<file path="src/rtl/vend_sequencer.sv">
// Purpose: gruel vending sequencer - coin credit, vend handshake, dispense hold, unit-wise change/refund.
// Latency: vend_req rises 1 cycle after the completing coin; change_req rises 1 cycle after CHANGE entry.
// Backpressure: vend_req/change_req held until acked; coins refused with coin_reject while busy. Optional macro: VEND_TIMEOUT_EN.
module vend_sequencer #(
    parameter int PRICE          = 4,
    parameter int HOLD_CYCLES    = 8,
    parameter int TIMEOUT_CYCLES = 1024
) (
    input  logic       clk,
    input  logic       reset,
    input  logic       coin_valid,
    input  logic [1:0] coin_value,
    input  logic       cancel,
    input  logic       vend_ack,
    input  logic       change_ack,
    output logic       vend_req,
    output logic       change_req,
    output logic       gruel,
    output logic       coin_reject,
    output logic [2:0] state,
    output logic [3:0] credit,
    output logic [2:0] change_total
);

    if (PRICE < 1 || PRICE > 12) begin : g_bad_price
        $error("vend_sequencer: PRICE must be 1..12");
    end
    if (HOLD_CYCLES < 1) begin : g_bad_hold
        $error("vend_sequencer: HOLD_CYCLES must be >= 1");
    end
    if (TIMEOUT_CYCLES < 1) begin : g_bad_timeout
        $error("vend_sequencer: TIMEOUT_CYCLES must be >= 1");
    end

    typedef enum logic [2:0] {
        S_IDLE    = 3'd0,
        S_COLLECT = 3'd1,
        S_VEND    = 3'd2,
        S_HOLD    = 3'd3,
        S_CHANGE  = 3'd4
    } state_t;

    state_t      cur_state, nxt_state;
    logic [3:0]  credit_r, credit_d;
    logic [3:0]  change_left, change_left_d;
    logic [2:0]  change_total_r, change_total_d;
    logic        change_req_r, change_req_d;
    logic        coin_reject_r, coin_reject_d;
    logic [15:0] hold_cnt, hold_cnt_d;

    logic        coin_in;
    logic [3:0]  credit_sum;
    logic [3:0]  collect_credit;
    logic        timeout;
    logic        abort;

    assign coin_in    = coin_valid && (coin_value != 2'd0);
    assign credit_sum = credit_r + {2'b00, coin_value};
    // In COLLECT the coin is folded in before any cancel/threshold decision.
    assign collect_credit = coin_in ? credit_sum : credit_r;

`ifdef VEND_TIMEOUT_EN
    logic [15:0] to_cnt, to_cnt_d;

    assign timeout = (cur_state == S_COLLECT) && !coin_in && (to_cnt == 16'(TIMEOUT_CYCLES - 1));

    // Idle counter: runs only while staying in COLLECT without a new coin.
    always_comb begin
        to_cnt_d = 16'd0;
        if (cur_state == S_COLLECT && nxt_state == S_COLLECT && !coin_in)
            to_cnt_d = to_cnt + 16'd1;
    end

    // Idle counter register.
    always_ff @(posedge clk) begin
        if (reset) to_cnt <= 16'd0;
        else       to_cnt <= to_cnt_d;
    end
`else
    assign timeout = 1'b0;
`endif

    assign abort = cancel || timeout;

    // Next-state and next-datapath decode.
    always_comb begin
        nxt_state      = cur_state;
        credit_d       = credit_r;
        change_left_d  = change_left;
        change_total_d = change_total_r;
        change_req_d   = change_req_r;
        coin_reject_d  = 1'b0;
        hold_cnt_d     = hold_cnt;
        case (cur_state)
            S_IDLE: begin
                // A single large coin can complete the price straight from IDLE.
                if (coin_in) begin
                    credit_d       = credit_sum;
                    change_total_d = 3'd0;
                    if (credit_sum >= 4'(PRICE)) begin
                        nxt_state     = S_VEND;
                        change_left_d = credit_sum - 4'(PRICE);
                    end else begin
                        nxt_state = S_COLLECT;
                    end
                end
            end
            S_COLLECT: begin
                if (abort) begin
                    change_left_d  = collect_credit;
                    change_total_d = collect_credit[2:0];
                    credit_d       = 4'd0;
                    change_req_d   = 1'b0;
                    nxt_state      = S_CHANGE;
                end else if (coin_in) begin
                    credit_d = credit_sum;
                    if (credit_sum >= 4'(PRICE)) begin
                        nxt_state     = S_VEND;
                        change_left_d = credit_sum - 4'(PRICE);
                    end
                end
            end
            S_VEND: begin
                coin_reject_d = coin_in;
                if (vend_ack) begin
                    credit_d   = 4'd0;
                    hold_cnt_d = 16'd0;
                    nxt_state  = S_HOLD;
                end
            end
            S_HOLD: begin
                coin_reject_d = coin_in;
                if (hold_cnt == 16'(HOLD_CYCLES - 1)) begin
                    hold_cnt_d = 16'd0;
                    if (change_left == 4'd0) begin
                        nxt_state = S_IDLE;
                    end else begin
                        change_total_d = change_left[2:0];
                        change_req_d   = 1'b0;
                        nxt_state      = S_CHANGE;
                    end
                end else begin
                    hold_cnt_d = hold_cnt + 16'd1;
                end
            end
            S_CHANGE: begin
                coin_reject_d = coin_in;
                if (change_left == 4'd0) begin
                    change_req_d = 1'b0;
                    nxt_state    = S_IDLE;
                end else if (change_req_r && change_ack) begin
                    // Drop the request for a cycle after each released unit.
                    change_left_d = change_left - 4'd1;
                    change_req_d  = 1'b0;
                    if (change_left == 4'd1) nxt_state = S_IDLE;
                end else begin
                    change_req_d = 1'b1;
                end
            end
            default: begin
                nxt_state     = S_IDLE;
                credit_d      = 4'd0;
                change_left_d = 4'd0;
                change_req_d  = 1'b0;
                hold_cnt_d    = 16'd0;
            end
        endcase
    end

    // State and datapath registers.
    always_ff @(posedge clk) begin
        if (reset) begin
            cur_state      <= S_IDLE;
            credit_r       <= 4'd0;
            change_left    <= 4'd0;
            change_total_r <= 3'd0;
            change_req_r   <= 1'b0;
            coin_reject_r  <= 1'b0;
            hold_cnt       <= 16'd0;
        end else begin
            cur_state      <= nxt_state;
            credit_r       <= credit_d;
            change_left    <= change_left_d;
            change_total_r <= change_total_d;
            change_req_r   <= change_req_d;
            coin_reject_r  <= coin_reject_d;
            hold_cnt       <= hold_cnt_d;
        end
    end

    assign vend_req     = (cur_state == S_VEND);
    assign gruel        = (cur_state == S_HOLD);
    assign change_req   = change_req_r;
    assign coin_reject  = coin_reject_r;
    assign state        = cur_state;
    assign credit       = credit_r;
    assign change_total = change_total_r;

endmodule

</file>
<file path="config.mk">
export PLATFORM = asap7
export DESIGN_NAME = vend_sequencer
export DESIGN_NICKNAME = d
export VERILOG_FILES = /design/src/rtl/vend_sequencer.sv
export SDC_FILE = /design/constraint.sdc
export NUM_CORES = 1
export LEC_CHECK = 0
export ABC_CLOCK_PERIOD_IN_PS = 595
export BUFFER_PORTS_ARGS = -buffer_cell BUFx2_ASAP7_75t_R
export CAP_MARGIN = 20
export CORE_UTILIZATION = 50
export CORNER = TC
export CTS_CLUSTER_SIZE = 40
export DETAILED_ROUTE_END_ITERATION = 7
export PLACE_DENSITY = 0.71
export SLEW_MARGIN = 20
export SYNTH_ARGS = -nofsm -noshare
export SYNTH_HDL_FRONTEND = slang
export SYNTH_SLANG_ARGS = --single-unit
</file>
<file path="constraint.sdc">
# times in ps, capacitances in fF
create_clock -name clk -period 595 [get_ports clk]
set_clock_uncertainty 10 [all_clocks]
set_input_delay 0 -clock clk [delete_from_list [all_inputs] [get_ports clk]]
set_output_delay 0 -clock clk [all_outputs]
set_load 10 [all_outputs]
</file>
==> results summary, run 1 <==
By startpoint and endpoint, the worst setup path is classified as register to register. Before antenna repair, the detailed router went through 4 iterations. The floorplan die area is roughly 98 um^2. The global-route wire length before repair came out at roughly 1000 um.

The internal reg-to-reg setup slack came out at roughly 170 ps. The library cells used most frequently in the layout, excluding fill and tap cells, are BUFx2, DFFHQNx1, INVx1. The count of non-filler cells in the finished layout is about 330. For this block, the initial DRC count from the detailed router was between 40 and 50.

The total number of H-tree levels is 2. The area taken by flip-flops and latches came out at about 9.3 um^2. The analysis attributes to net switching a power of 0.158 mW. In this run, CTS created clock tree buffers numbering 5. The HPWL after detailed placement came out at between 400 and 500 um. The post-cts sizing count came out at 0. The floorplan die height is between 9 and 10 um. The average instance in the mapped netlist occupies ~0.12 um^2. The global-route total usage across every layer is under 10%. The worst setup slack after layout came out at ~170 ps. The setup slack at placement came out at roughly 180 ps. Power comes to 0.350 mW. The nature of the critical path endpoint is a register. The number of failing setup endpoints in the final timing report is 0. The clock root buffer is BUFx2.

The tightest min-delay check is of the input pin to register type. Setup repair after global routing left no endpoint under its margin. The count of warnings emitted by yosys is 1. The number of inserted diodes came out at 0.

The cell total after placement came out at approximately 320. The via count of the first global-routing pass came out at between 2,000 and 2,500. The leakage component of the power came out at around 30 nW.

The peak ir drop on the vdd network is roughly 2700 uV. The remaining antenna violation count came out at 0. The fraction of final layout cells sized beyond drive strength 1 came out at about a third.

The cell area after synthesis came out at 31.2 um^2. The initial standard-cell utilization of the core is around 53%. The worst-case clock buffer depth came out at 2.

The final weighted congestion in routability-driven placement came out at 0.531. The overall overflow remaining after global route came out at 0. The total number of vias is ~2,400.

Wires add up to 602 um. Post-CTS timing repair inserted 0 buffers for setup. 22 I/O pins were placed. Counting the fill cells in the layout gives approximately 330. For this run, the leading register cell type out of synthesis is DFFHQNx1.

The largest driver fanout on the critical path came out at 9. The count of clock tree sinks came out at 32. Max-cap violations in this run came to 0. The synthesis-stage register bit count came out at 32. The count of hold-fix buffers inserted at cts came out at 7. The final critical path time including I/O delays and setup came out at around 430 ps. Sequential cells were found to cover 29.9% of the synthesized design area. The power per standard cell area is slightly above 10,000 nW/um^2. Combinational logic is responsible for a little under three fifths of the overall power.

TritonCTS built the clock tree. Entering global routing, the biggest net connects 15 pins. At the worst endpoint, the arrival time is roughly 460 ps. For the worst setup path, the data required time is roughly 630 ps. The share of async-settable or async-resettable flops after synthesis came out at 0%.

The accumulated negative setup slack came out at 0 ps. The number of hold violations in the final report came out at 0. The horizontal extent of the die came out at a little under 10 um. The run finished with clean final reports. The distinct cell type count after synthesis is 38.

The commonest non-fill, non-tap cell in the layout is BUFx2. The relative max-transition margin came out at a little over half. The number of port buffers came out at 21. The part of the power in the clock network is roughly an eighth. The cell count after synthesis came out at around 250.

The via count normalized by instance count came out at between 7 and 8. The max-slew violation count came out at 0. Timing would allow up to ~2300 MHz. After clock tree synthesis, the clock-pin slew on the worst setup and hold paths is 34 ps. For the pin with the worst max-slew slack, the measured transition is around 150 ps. The area of combinational cells with multiple inputs came out at about 19 um^2. The final-stage net count came out at approximately 280. The layout overhead on the synthesized area is 10.1%. Net switching is roughly 45% of the power. After detailed routing, the average wire length per cell comes to approximately 1.8 um. The internal portion of the total power is around 0.19 mW. The category of the worst setup path launch point is a register. The number of design rule violations left after detail routing came out at 0. The proportion of power drawn by flip-flops and latches is a little under a third. The net count after synthesis came out at about 260. The count of standard-cell rows came out at 28. The core footprint came out at about 60 um^2.

The share of the clock period used by the worst path after layout is 71.5%. At the later pin of the worst-skew pair, clock insertion delay measures 52 ps.
==> critical path: stages (launching register included) <==
cell and delay, ps:
DFFHQNx1 71, INVx1 20, AND2x2 27, FAx1 73, OR3x1 39, AND3x1 36, OA222x2 37, AND4x2 47
OA211x2 30, OA21x2 22
==> synthesized netlist by cell type (3+ instances only) <==
library cell | n | area, um^2
OA21x2 | 16 | 1.63
DFFHQNx1 | 32 | 9.33
OA211x2 | 9 | 1.05
AOI21x1 | 7 | 0.816
OR5x1 | 3 | 0.350
XOR2x2 | 4 | 0.642
AND2x2 | 14 | 1.22
OR4x1 | 3 | 0.306
OAI21x1 | 8 | 0.933
NAND2x1 | 15 | 1.31
BUFx3 | 5 | 0.437
AO21x1 | 15 | 1.31
INVx1 | 26 | 1.14
AO221x1 | 5 | 0.729
AO32x1 | 4 | 0.467
AND3x1 | 20 | 1.75
AND4x1 | 6 | 0.612
NOR2x1 | 10 | 0.875
BUFx2 | 8 | 0.583
OR3x1 | 16 | 1.40
XNOR2x2 | 4 | 0.642
==> path summary, 6_finish.rpt <==
| check | from | endpoint | cells past startpoint |
|---|---|---|---|
| worst min-delay path | vend_ack | hold_cnt[14]$_SDFFE_PP0P_ | 5 |
| worst min register to register | hold_cnt[15]$_SDFFE_PP0P_ | hold_cnt[15]$_SDFFE_PP0P_ | 2 |
| worst max register to register | credit[0]$_SDFFE_PP0P_ | state[1]$_SDFFE_PP0P_ | 9 |
| worst max-delay path | credit[0]$_SDFFE_PP0P_ | state[1]$_SDFFE_PP0P_ | 9 |
==> flip-flops by register name (all words and copies together) (netlist names) <==
name,flops
hold_cnt,16
state,3
coin_reject,1
change_left,4
change_total,3
credit,4
change_req,1
==> cells by family after synthesis <==
kind of cell / count (synthesis) / synth area share [%]
AND/OR/NAND/NOR: 96 / 29.7
AO/OA/AOI/OAI: 72 / 26.8
buffers and inverters: 43 / 8.24
flip-flops: 32 / 29.9
XOR/XNOR: 9 / 4.68
adder cells (fa/ha/maj): 1 / 0.655
==> area by class of cell <==
cell class	instances	share of cell area, %
Timing Repair Buffer	29	6.16
Clock buffer	7	1.87
Tap cell	56	4.76
Sequential cell	32	27.2
Clock inverter	1	0.212
Inverter	28	3.65
Multi-Input combinational cell	178	56.1
==> metrics by stage <==
step	util, %	hold WS, ps	cell area, um^2
floorplan	-	18.6	31.2
global placement	55.8	29.0	33.0
detailed placement	55.8	29.6	33.0
CTS	57.8	0.983	34.2
global route	58.0	5.21	34.3
finish	58.0	5.19	34.3
==> power by group through the flow <==
stage / clock network (mW) / registers (mW) / logic [mW]
final: 0.0411 / 0.107 / 0.201
after global routing: 0.0436 / 0.109 / 0.210
after CTS: 0.0414 / 0.107 / 0.200
after detailed placement: 0 / 0.110 / 0.198
after global placement: 0 / 0.110 / 0.198
after floorplan: 0 / 0.0965 / 0.196
==> layer usage <==
metal | up-vias | track usage (%) | wire length, um
M7 | - | 0 | 0
M6 | 0 | 0 | 0
M5 | 0 | 1.94 | 12
M4 | 14 | 2.94 | 70
M3 | 147 | 12.9 | 263
M2 | 1280 | 20.4 | 256
M1 | 939 | - | -
Note: power is estimated with default switching activity, not from simulation.
==> run 2, diff against run 1 <==
ABC_CLOCK_PERIOD_IN_PS = 440   (was 595)
clock period = 440 ps   (was 595 ps; I/O delays follow)
==> run 2 against run 1 <==
Net effect:
- clock-buffer cell count stayed put
- total power is 35% higher
- worst hold slack worse by 1.9 ps
- critical path type unchanged
- maximum frequency is 11% higher
==> results summary, run 2 (same netlist as run 1, synthesis figures left out) <==
Run status: completed (unchanged). The initial standard-cell utilization of the core came to 52.6% (unchanged). The total clock buffers created by CTS is 5 (unchanged).

The post-cts sizing count is 0 (unchanged). The count of standard-cell rows came out at 28 (unchanged). The overall overflow remaining after global route was 0 (unchanged). The category of the worst setup path launch point is a register (unchanged).

The highest cell delay on the worst timing path is 71 ps (was 73 ps). The length of routed M4 wiring came out at 77 um (was 70 um). The first-iteration detailed-routing DRC count is 53 (was 48). The critical path class is register to register (unchanged). The share of the clock period used by the worst path after layout is 86.9% (was 71.5%).

The routed length on M2 came out at 244 um (was 256 um). The detailed-route wire length per cell came to 1.81 um (was 1.82 um). The clock root buffer is BUFx2 (unchanged).

The commonest non-fill, non-tap cell in the layout is BUFx2 (unchanged). The relative max-transition margin is 63.1% (was 53.7%). The number of port buffers was 21 (unchanged). The number of flip-flops under the largest register name is 16 (unchanged). The cell with the largest stage delay on the worst path is DFFHQNx1 (was FAx1). The CTS tree is done (unchanged). The final critical path time including I/O delays and setup came out at 383 ps (was 426 ps). The gate family responsible for the most delay along the worst path was simple AND/OR/NAND/NOR gates (unchanged). The HPWL after detailed placement came out at 430 um (was 431 um). The worst min-delay path category was input pin to register (unchanged). The final-stage net count is 285 (was 283).

Unrepaired setup endpoints after global routing: no (unchanged). The worst-case clock buffer depth is 2 (unchanged). The register containing the most flip-flops in the final layout is hold_cnt (unchanged).

The length of routed M3 wiring came out at 271 um (was 263 um). The layout overhead on the synthesized area came to 10.6% (was 10.1%). The floorplan die height came out at 9.89 um (unchanged). CP cell instances: INVx1 > AND2x2 > FAx1 > OR3x1 > AND3x1 > OA222x2 > AND4x2 > AND3x1 > OA21x2 (was INVx1 > AND2x2 > FAx1 > OR3x1 > AND3x1 > OA222x2 > AND4x2 > OA211x2 > OA21x2).

The number of hold violations in the final report is 0 (unchanged). The remaining antenna violation count was 0 (unchanged). The post-CTS setup buffer count is 0 (unchanged). The global-route total usage across every layer is 7.83% (was 7.74%). The horizontal extent of the die was 9.89 um (unchanged). The clock slew at the register clock pins of the worst setup and hold paths is 34 ps (about the same).

The number of design rule violations left after detail routing is 0 (unchanged). Commonest cells after routing, fill and taps aside: BUFx2, DFFHQNx1, INVx1 (unchanged). The final weighted congestion in routability-driven placement came to 0.537 (was 0.531).

The floorplan die area came out at 97.9 um^2 (unchanged). The number of failing setup endpoints in the final timing report is 0 (unchanged). The core footprint came to 59.2 um^2 (unchanged). The critical path arrival is 412 ps (was 456 ps).

The maximum clock frequency was 2610 MHz (was 2350 MHz). The number of max-cap violations is 0 (unchanged). The maximum number of pins on one net before global-route repair is 15 (unchanged).

The clock latency of the later-clocked register in the worst-skew pair came out at 53 ps (was 52 ps). The setup slack at placement was 61.0 ps (was 176 ps). The slew at the pin closest to its max-slew limit came out at 118 ps (was 148 ps).

The total number of H-tree levels is 2 (unchanged). The power per standard cell area is 13,700 nW/um^2 (was 10,200 nW/um^2). The highest metal layer with signal wires was M5 (unchanged). The iteration count of the initial detailed-routing pass came out at 4 (unchanged). The most numerous cell type found on the critical path is AND3x1. The number of inserted diodes came to 0 (unchanged). The count of clock tree sinks came to 32 (unchanged). The required time of the critical path came out at 470 ps (was 625 ps). The final wirelength came out at 602 um (unchanged). The peak ir drop on the vdd network came out at 3490 uV (was 2650 uV). The total number of vias came out at 2,397 (was 2,380). The number of buffer and inverter stages on the critical path was 1 (unchanged). The leakage component of the power came to 30.8 nW (was 30.6 nW). The max-slew violation count came out at 0 (unchanged).

The nature of the critical path endpoint is a register (unchanged). The count of hold-fix buffers inserted at cts came out at 9 (was 7). The I/O pin count is 22 (unchanged). The global-route wire length before repair was 998 um (was 984 um).

The accumulated negative setup slack came out at 0 ps (unchanged). The fraction of final layout cells sized beyond drive strength 1 was 35.0% (was 34.5%). The via count of the first global-routing pass is 2,192 (was 2,059). The via count normalized by instance count came out at 7.20 (was 7.19).

The largest driver fanout on the critical path came to 6 (was 9). The final core utilization is 58.2% (was 58.0%). The worst setup slack after layout came out at 57.5 ps (was 169 ps).
run 2: worst paths after layout:
kind	startpoint	end	slack, ps	cells after the start
min reg2reg	change_req$_SDFFE_PP0P_	change_req$_SDFFE_PP0P_	56	2
max	credit[0]$_SDFFE_PP0P_	state[0]$_SDFFE_PP0P_	57	9
max reg2reg	credit[0]$_SDFFE_PP0P_	state[0]$_SDFFE_PP0P_	57	9
min	vend_ack	hold_cnt[14]$_SDFFE_PP0P_	3	5
run 2: routing by layer:
| layer | vias to the layer above | global-route usage (%) |
|---|---|---|
| M2 | 1268 | 19.1 |
| M4 | 21 | 3.06 |
| M1 | 944 | - |
| M5 | 0 | 1.85 |
| M7 | - | 0 |
| M3 | 164 | 14.3 |
| M6 | 0 | 0 |
run 2: power breakdown:
group	switching (mW)	internal, mW	total (mW)
registers	0.0292	0.116	0.145
logic	0.153	0.120	0.273
clock network	0.0315	0.0242	0.0557
run 2: metrics by stage:
stage	std cells	power [mW]	cell area, um^2	hold slack [ps]
detailed placement	316	0.418	33.1	28.7
global placement	316	0.418	33.1	28.6
finish	333	0.474	34.5	3.25
CTS	333	0.473	34.5	2.75
global route	333	0.490	34.5	2.73
floorplan	253	0.396	31.2	18.6
run 2: cell type report:
cell class                 instances  area, um^2
clock buffer                       7       0.642
clock inverter                     1      0.0729
fill                             322        24.7
inverter                          28        1.25
multi-input combinational        178        19.3
sequential                        32        9.33
tap                               56        1.63
timing repair buffer              31        2.27
run 2: tightest hold or removal path: cells and delay by family:
kind,cells,cell delay (ps)
AOI/OAI and AO/OA,2,47
buffers and inverters,2,28
and+or+nand+nor,1,9
==> run 3, diff against run 2 <==
ABC_CLOCK_PERIOD_IN_PS = 392   (was 440)
SLEW_MARGIN = not set   (was 20)
clock period = 392 ps   (was 440 ps; I/O delays follow)
==> run 3 against run 2 <==
Net effect:
- worst hold slack improved by 3.5 ps
- cell count increased by 1.5%
- first-iteration DRC count unchanged
- utilization increased by 1.4 points
- via count decreased by 0.17%
- routed wire length decreased by 0.83%
- critical path type unchanged
- maximum frequency increased by 6.6%
- clock power increased by 56%
- design area increased by 2.5%
- global-route usage decreased by 0.29 points
- clock-buffer cell count unchanged
- die area unchanged
==> results summary, run 3 (same netlist as run 1, synthesis figures left out) <==
The commonest non-fill, non-tap cell in the layout was BUFx2 (unchanged). The slew at the pin closest to its max-slew limit came to 98.3 ps (was 118 ps). The global-route total usage across every layer is 7.54% (was 7.83%). The clock root buffer was BUFx2 (unchanged).

The floorplan die area is 97.9 um^2 (unchanged). The nature of the critical path endpoint is a register (unchanged). The HPWL after detailed placement is 438 um (was 430 um).

The maximum clock frequency came out at 2790 MHz (was 2610 MHz). The I/O pin count is 22 (unchanged). The post-CTS setup buffer count is 0 (unchanged).

Commonest cells after routing, fill and taps aside: BUFx2, DFFHQNx1, INVx1 (unchanged). CP cell instances: INVx3 > AND2x2 > FAx1 > OR3x1 > AND3x1 > OA222x2 > AND4x2 > OA211x2 > OA21x2 (was INVx1 > AND2x2 > FAx1 > OR3x1 > AND3x1 > OA222x2 > AND4x2 > AND3x1 > OA21x2). The total clock buffers created by CTS is 5 (unchanged). The CTS tree was done (unchanged). The number of inserted diodes came to 0 (unchanged). The final critical path time including I/O delays and setup is 359 ps (was 383 ps). The iteration count of the initial detailed-routing pass is 2 (was 4).

The largest driver fanout on the critical path came out at 6 (unchanged). The final-layout worst hold slack is 6.79 ps (was 3.25 ps). The initial standard-cell utilization of the core came out at 52.6% (unchanged).

The number of port buffers came out at 21 (unchanged). Run status: completed (unchanged). The overall overflow remaining after global route came to 0 (unchanged).

The final weighted congestion in routability-driven placement was 0.536 (was 0.537). The global-route wire length before repair is 951 um (was 998 um). The launch instance of the worst min-delay path was coin_value[0] (was vend_ack). The clock slew at the register clock pins of the worst setup and hold paths is 37 ps (was 34 ps).

The number of hold violations in the final report is 0 (unchanged). The number of flip-flops under the largest register name is 16 (unchanged). The leakage component of the power is 32.5 nW (was 30.8 nW).

The remaining antenna violation count came out at 0 (unchanged). The first-iteration detailed-routing DRC count was 53 (unchanged). The max-slew violation count was 0 (unchanged). The count of hold-fix buffers inserted at cts is 9 (unchanged). The total of fill cells in the finished design is 324 (was 322). The floorplan die height came out at 9.89 um (unchanged). The clock latency of the later-clocked register in the worst-skew pair came out at 54 ps (was 53 ps). The count of standard-cell rows came out at 28 (unchanged). The accumulated negative setup slack came out at 0 ps (unchanged). The launch instance of the worst register-to-register path was credit[0]$_SDFFE_PP0P_ (unchanged).

The critical path arrival is 396 ps (was 412 ps). The register containing the most flip-flops in the final layout was hold_cnt (unchanged). The via count of the first global-routing pass was 2,040 (was 2,192).

The horizontal extent of the die came to 9.89 um (unchanged). The total number of vias is 2,393 (was 2,397). The maximum number of pins on one net before global-route repair is 15 (unchanged). The worst-case clock buffer depth came out at 2 (unchanged). The count of clock tree sinks is 32 (unchanged). The required time of the critical path is 429 ps (was 470 ps). The via count normalized by instance count came out at 7.08 (was 7.20). The worst min-delay path category is input pin to register (unchanged). The launching element of the worst setup path is credit[0]$_SDFFE_PP0P_ (unchanged). The share of the clock period used by the worst path after layout came out at 91.5% (was 86.9%). The layout overhead on the synthesized area came out at 13.3% (was 10.6%).

The cell with the largest stage delay on the worst path was DFFHQNx1 (unchanged). The final wirelength came out at 597 um (was 602 um). Unrepaired setup endpoints after global routing: no (unchanged).

The total number of H-tree levels came to 2 (unchanged). The number of failing setup endpoints in the final timing report is 0 (unchanged). The number of max-cap violations was 0 (unchanged). The fraction of final layout cells sized beyond drive strength 1 came out at 36.9% (was 35.0%).

The number of design rule violations left after detail routing came out at 0 (unchanged). The final-stage net count came to 290 (was 285). The power per standard cell area came out at 16,000 nW/um^2 (was 13,700 nW/um^2). The core footprint is 59.2 um^2 (unchanged). The highest cell delay on the worst timing path came to 68 ps (was 71 ps). The relative max-transition margin came out at 69.3% (was 63.1%). The peak ir drop on the vdd network is 3580 uV (was 3490 uV). The detailed-route wire length per cell was 1.77 um (was 1.81 um). The category of the worst setup path launch point is a register (unchanged). The post-cts sizing count is 0 (unchanged). The critical path class is register to register (unchanged).
-- run 3: cell types whose count changed in the layout (fill, tap and decap cells not counted) --
| cell | previous run | this run |
|---|---|---|
| BUFx3 | 1 | 6 |
| INVx1 | 26 | 24 |
| BUFx2 | 36 | 35 |
| BUFx24 | 0 | 1 |
| INVx2 | 2 | 3 |
| INVx3 | 1 | 2 |
-- run 3: critical path, delay by kind of cell, from the launching register on --
kind                       cells  cell delay (ps)
and+or+nand+nor                4              136
AOI/OAI and AO/OA              3               88
buffers and inverters          1               11
adders and majority gates      1               38
DFF                            1               68
-- run 3: metal layers --
layer / GRT usage (%) / routed length (um) / up-vias
M1: - / - / 953
M7: 0 / 0 / -
M4: 2.77 / 60 / 15
M2: 18.0 / 241 / 1293
M5: 1.89 / 11 / 0
M6: 0 / 0 / 0
M3: 14.1 / 283 / 132
-- run 3: final timing paths --
kind              cells past startpoint                         to  slack, ps
setup / recovery                      9      state[1]$_SDFFE_PP0P_         33
hold / removal                        5     credit[0]$_SDFFE_PP0P_          7
setup reg to reg                      9      state[1]$_SDFFE_PP0P_         33
hold reg to reg                       2  hold_cnt[15]$_SDFFE_PP0P_         58
-- run 3: report_power, final --
part	internal (mW)	switching, mW	leakage (nW)
Clock	0.0499	0.0371	1.44
Sequential	0.130	0.0266	7.08
Combinational	0.141	0.179	24.0
Total	0.321	0.243	32.5
-- run 3: metrics by stage --
stage	instance area (um^2)	total power, mW	setup slack, ps	utilization [%]	cells
finish	35.3	0.563	33.1	59.7	338
global route	35.3	0.580	22.3	59.7	338
CTS	35.3	0.563	34.7	59.7	338
detailed placement	33.6	0.477	36.6	56.7	321
global placement	33.6	0.476	40.7	56.7	321
floorplan	31.2	0.445	1.94	-	253
-- run 3: area by class of cell --
type                            instances  area [um^2]  area share, %
Clock inverter                          1       0.0729          0.206
Tap cell                               56         1.63           4.62
Clock buffer                            7         1.01           2.85
Sequential cell                        32         9.33           26.4
Timing Repair Buffer                   36         2.71           7.68
Inverter                               28         1.30           3.67
Multi-Input combinational cell        178         19.3           54.5
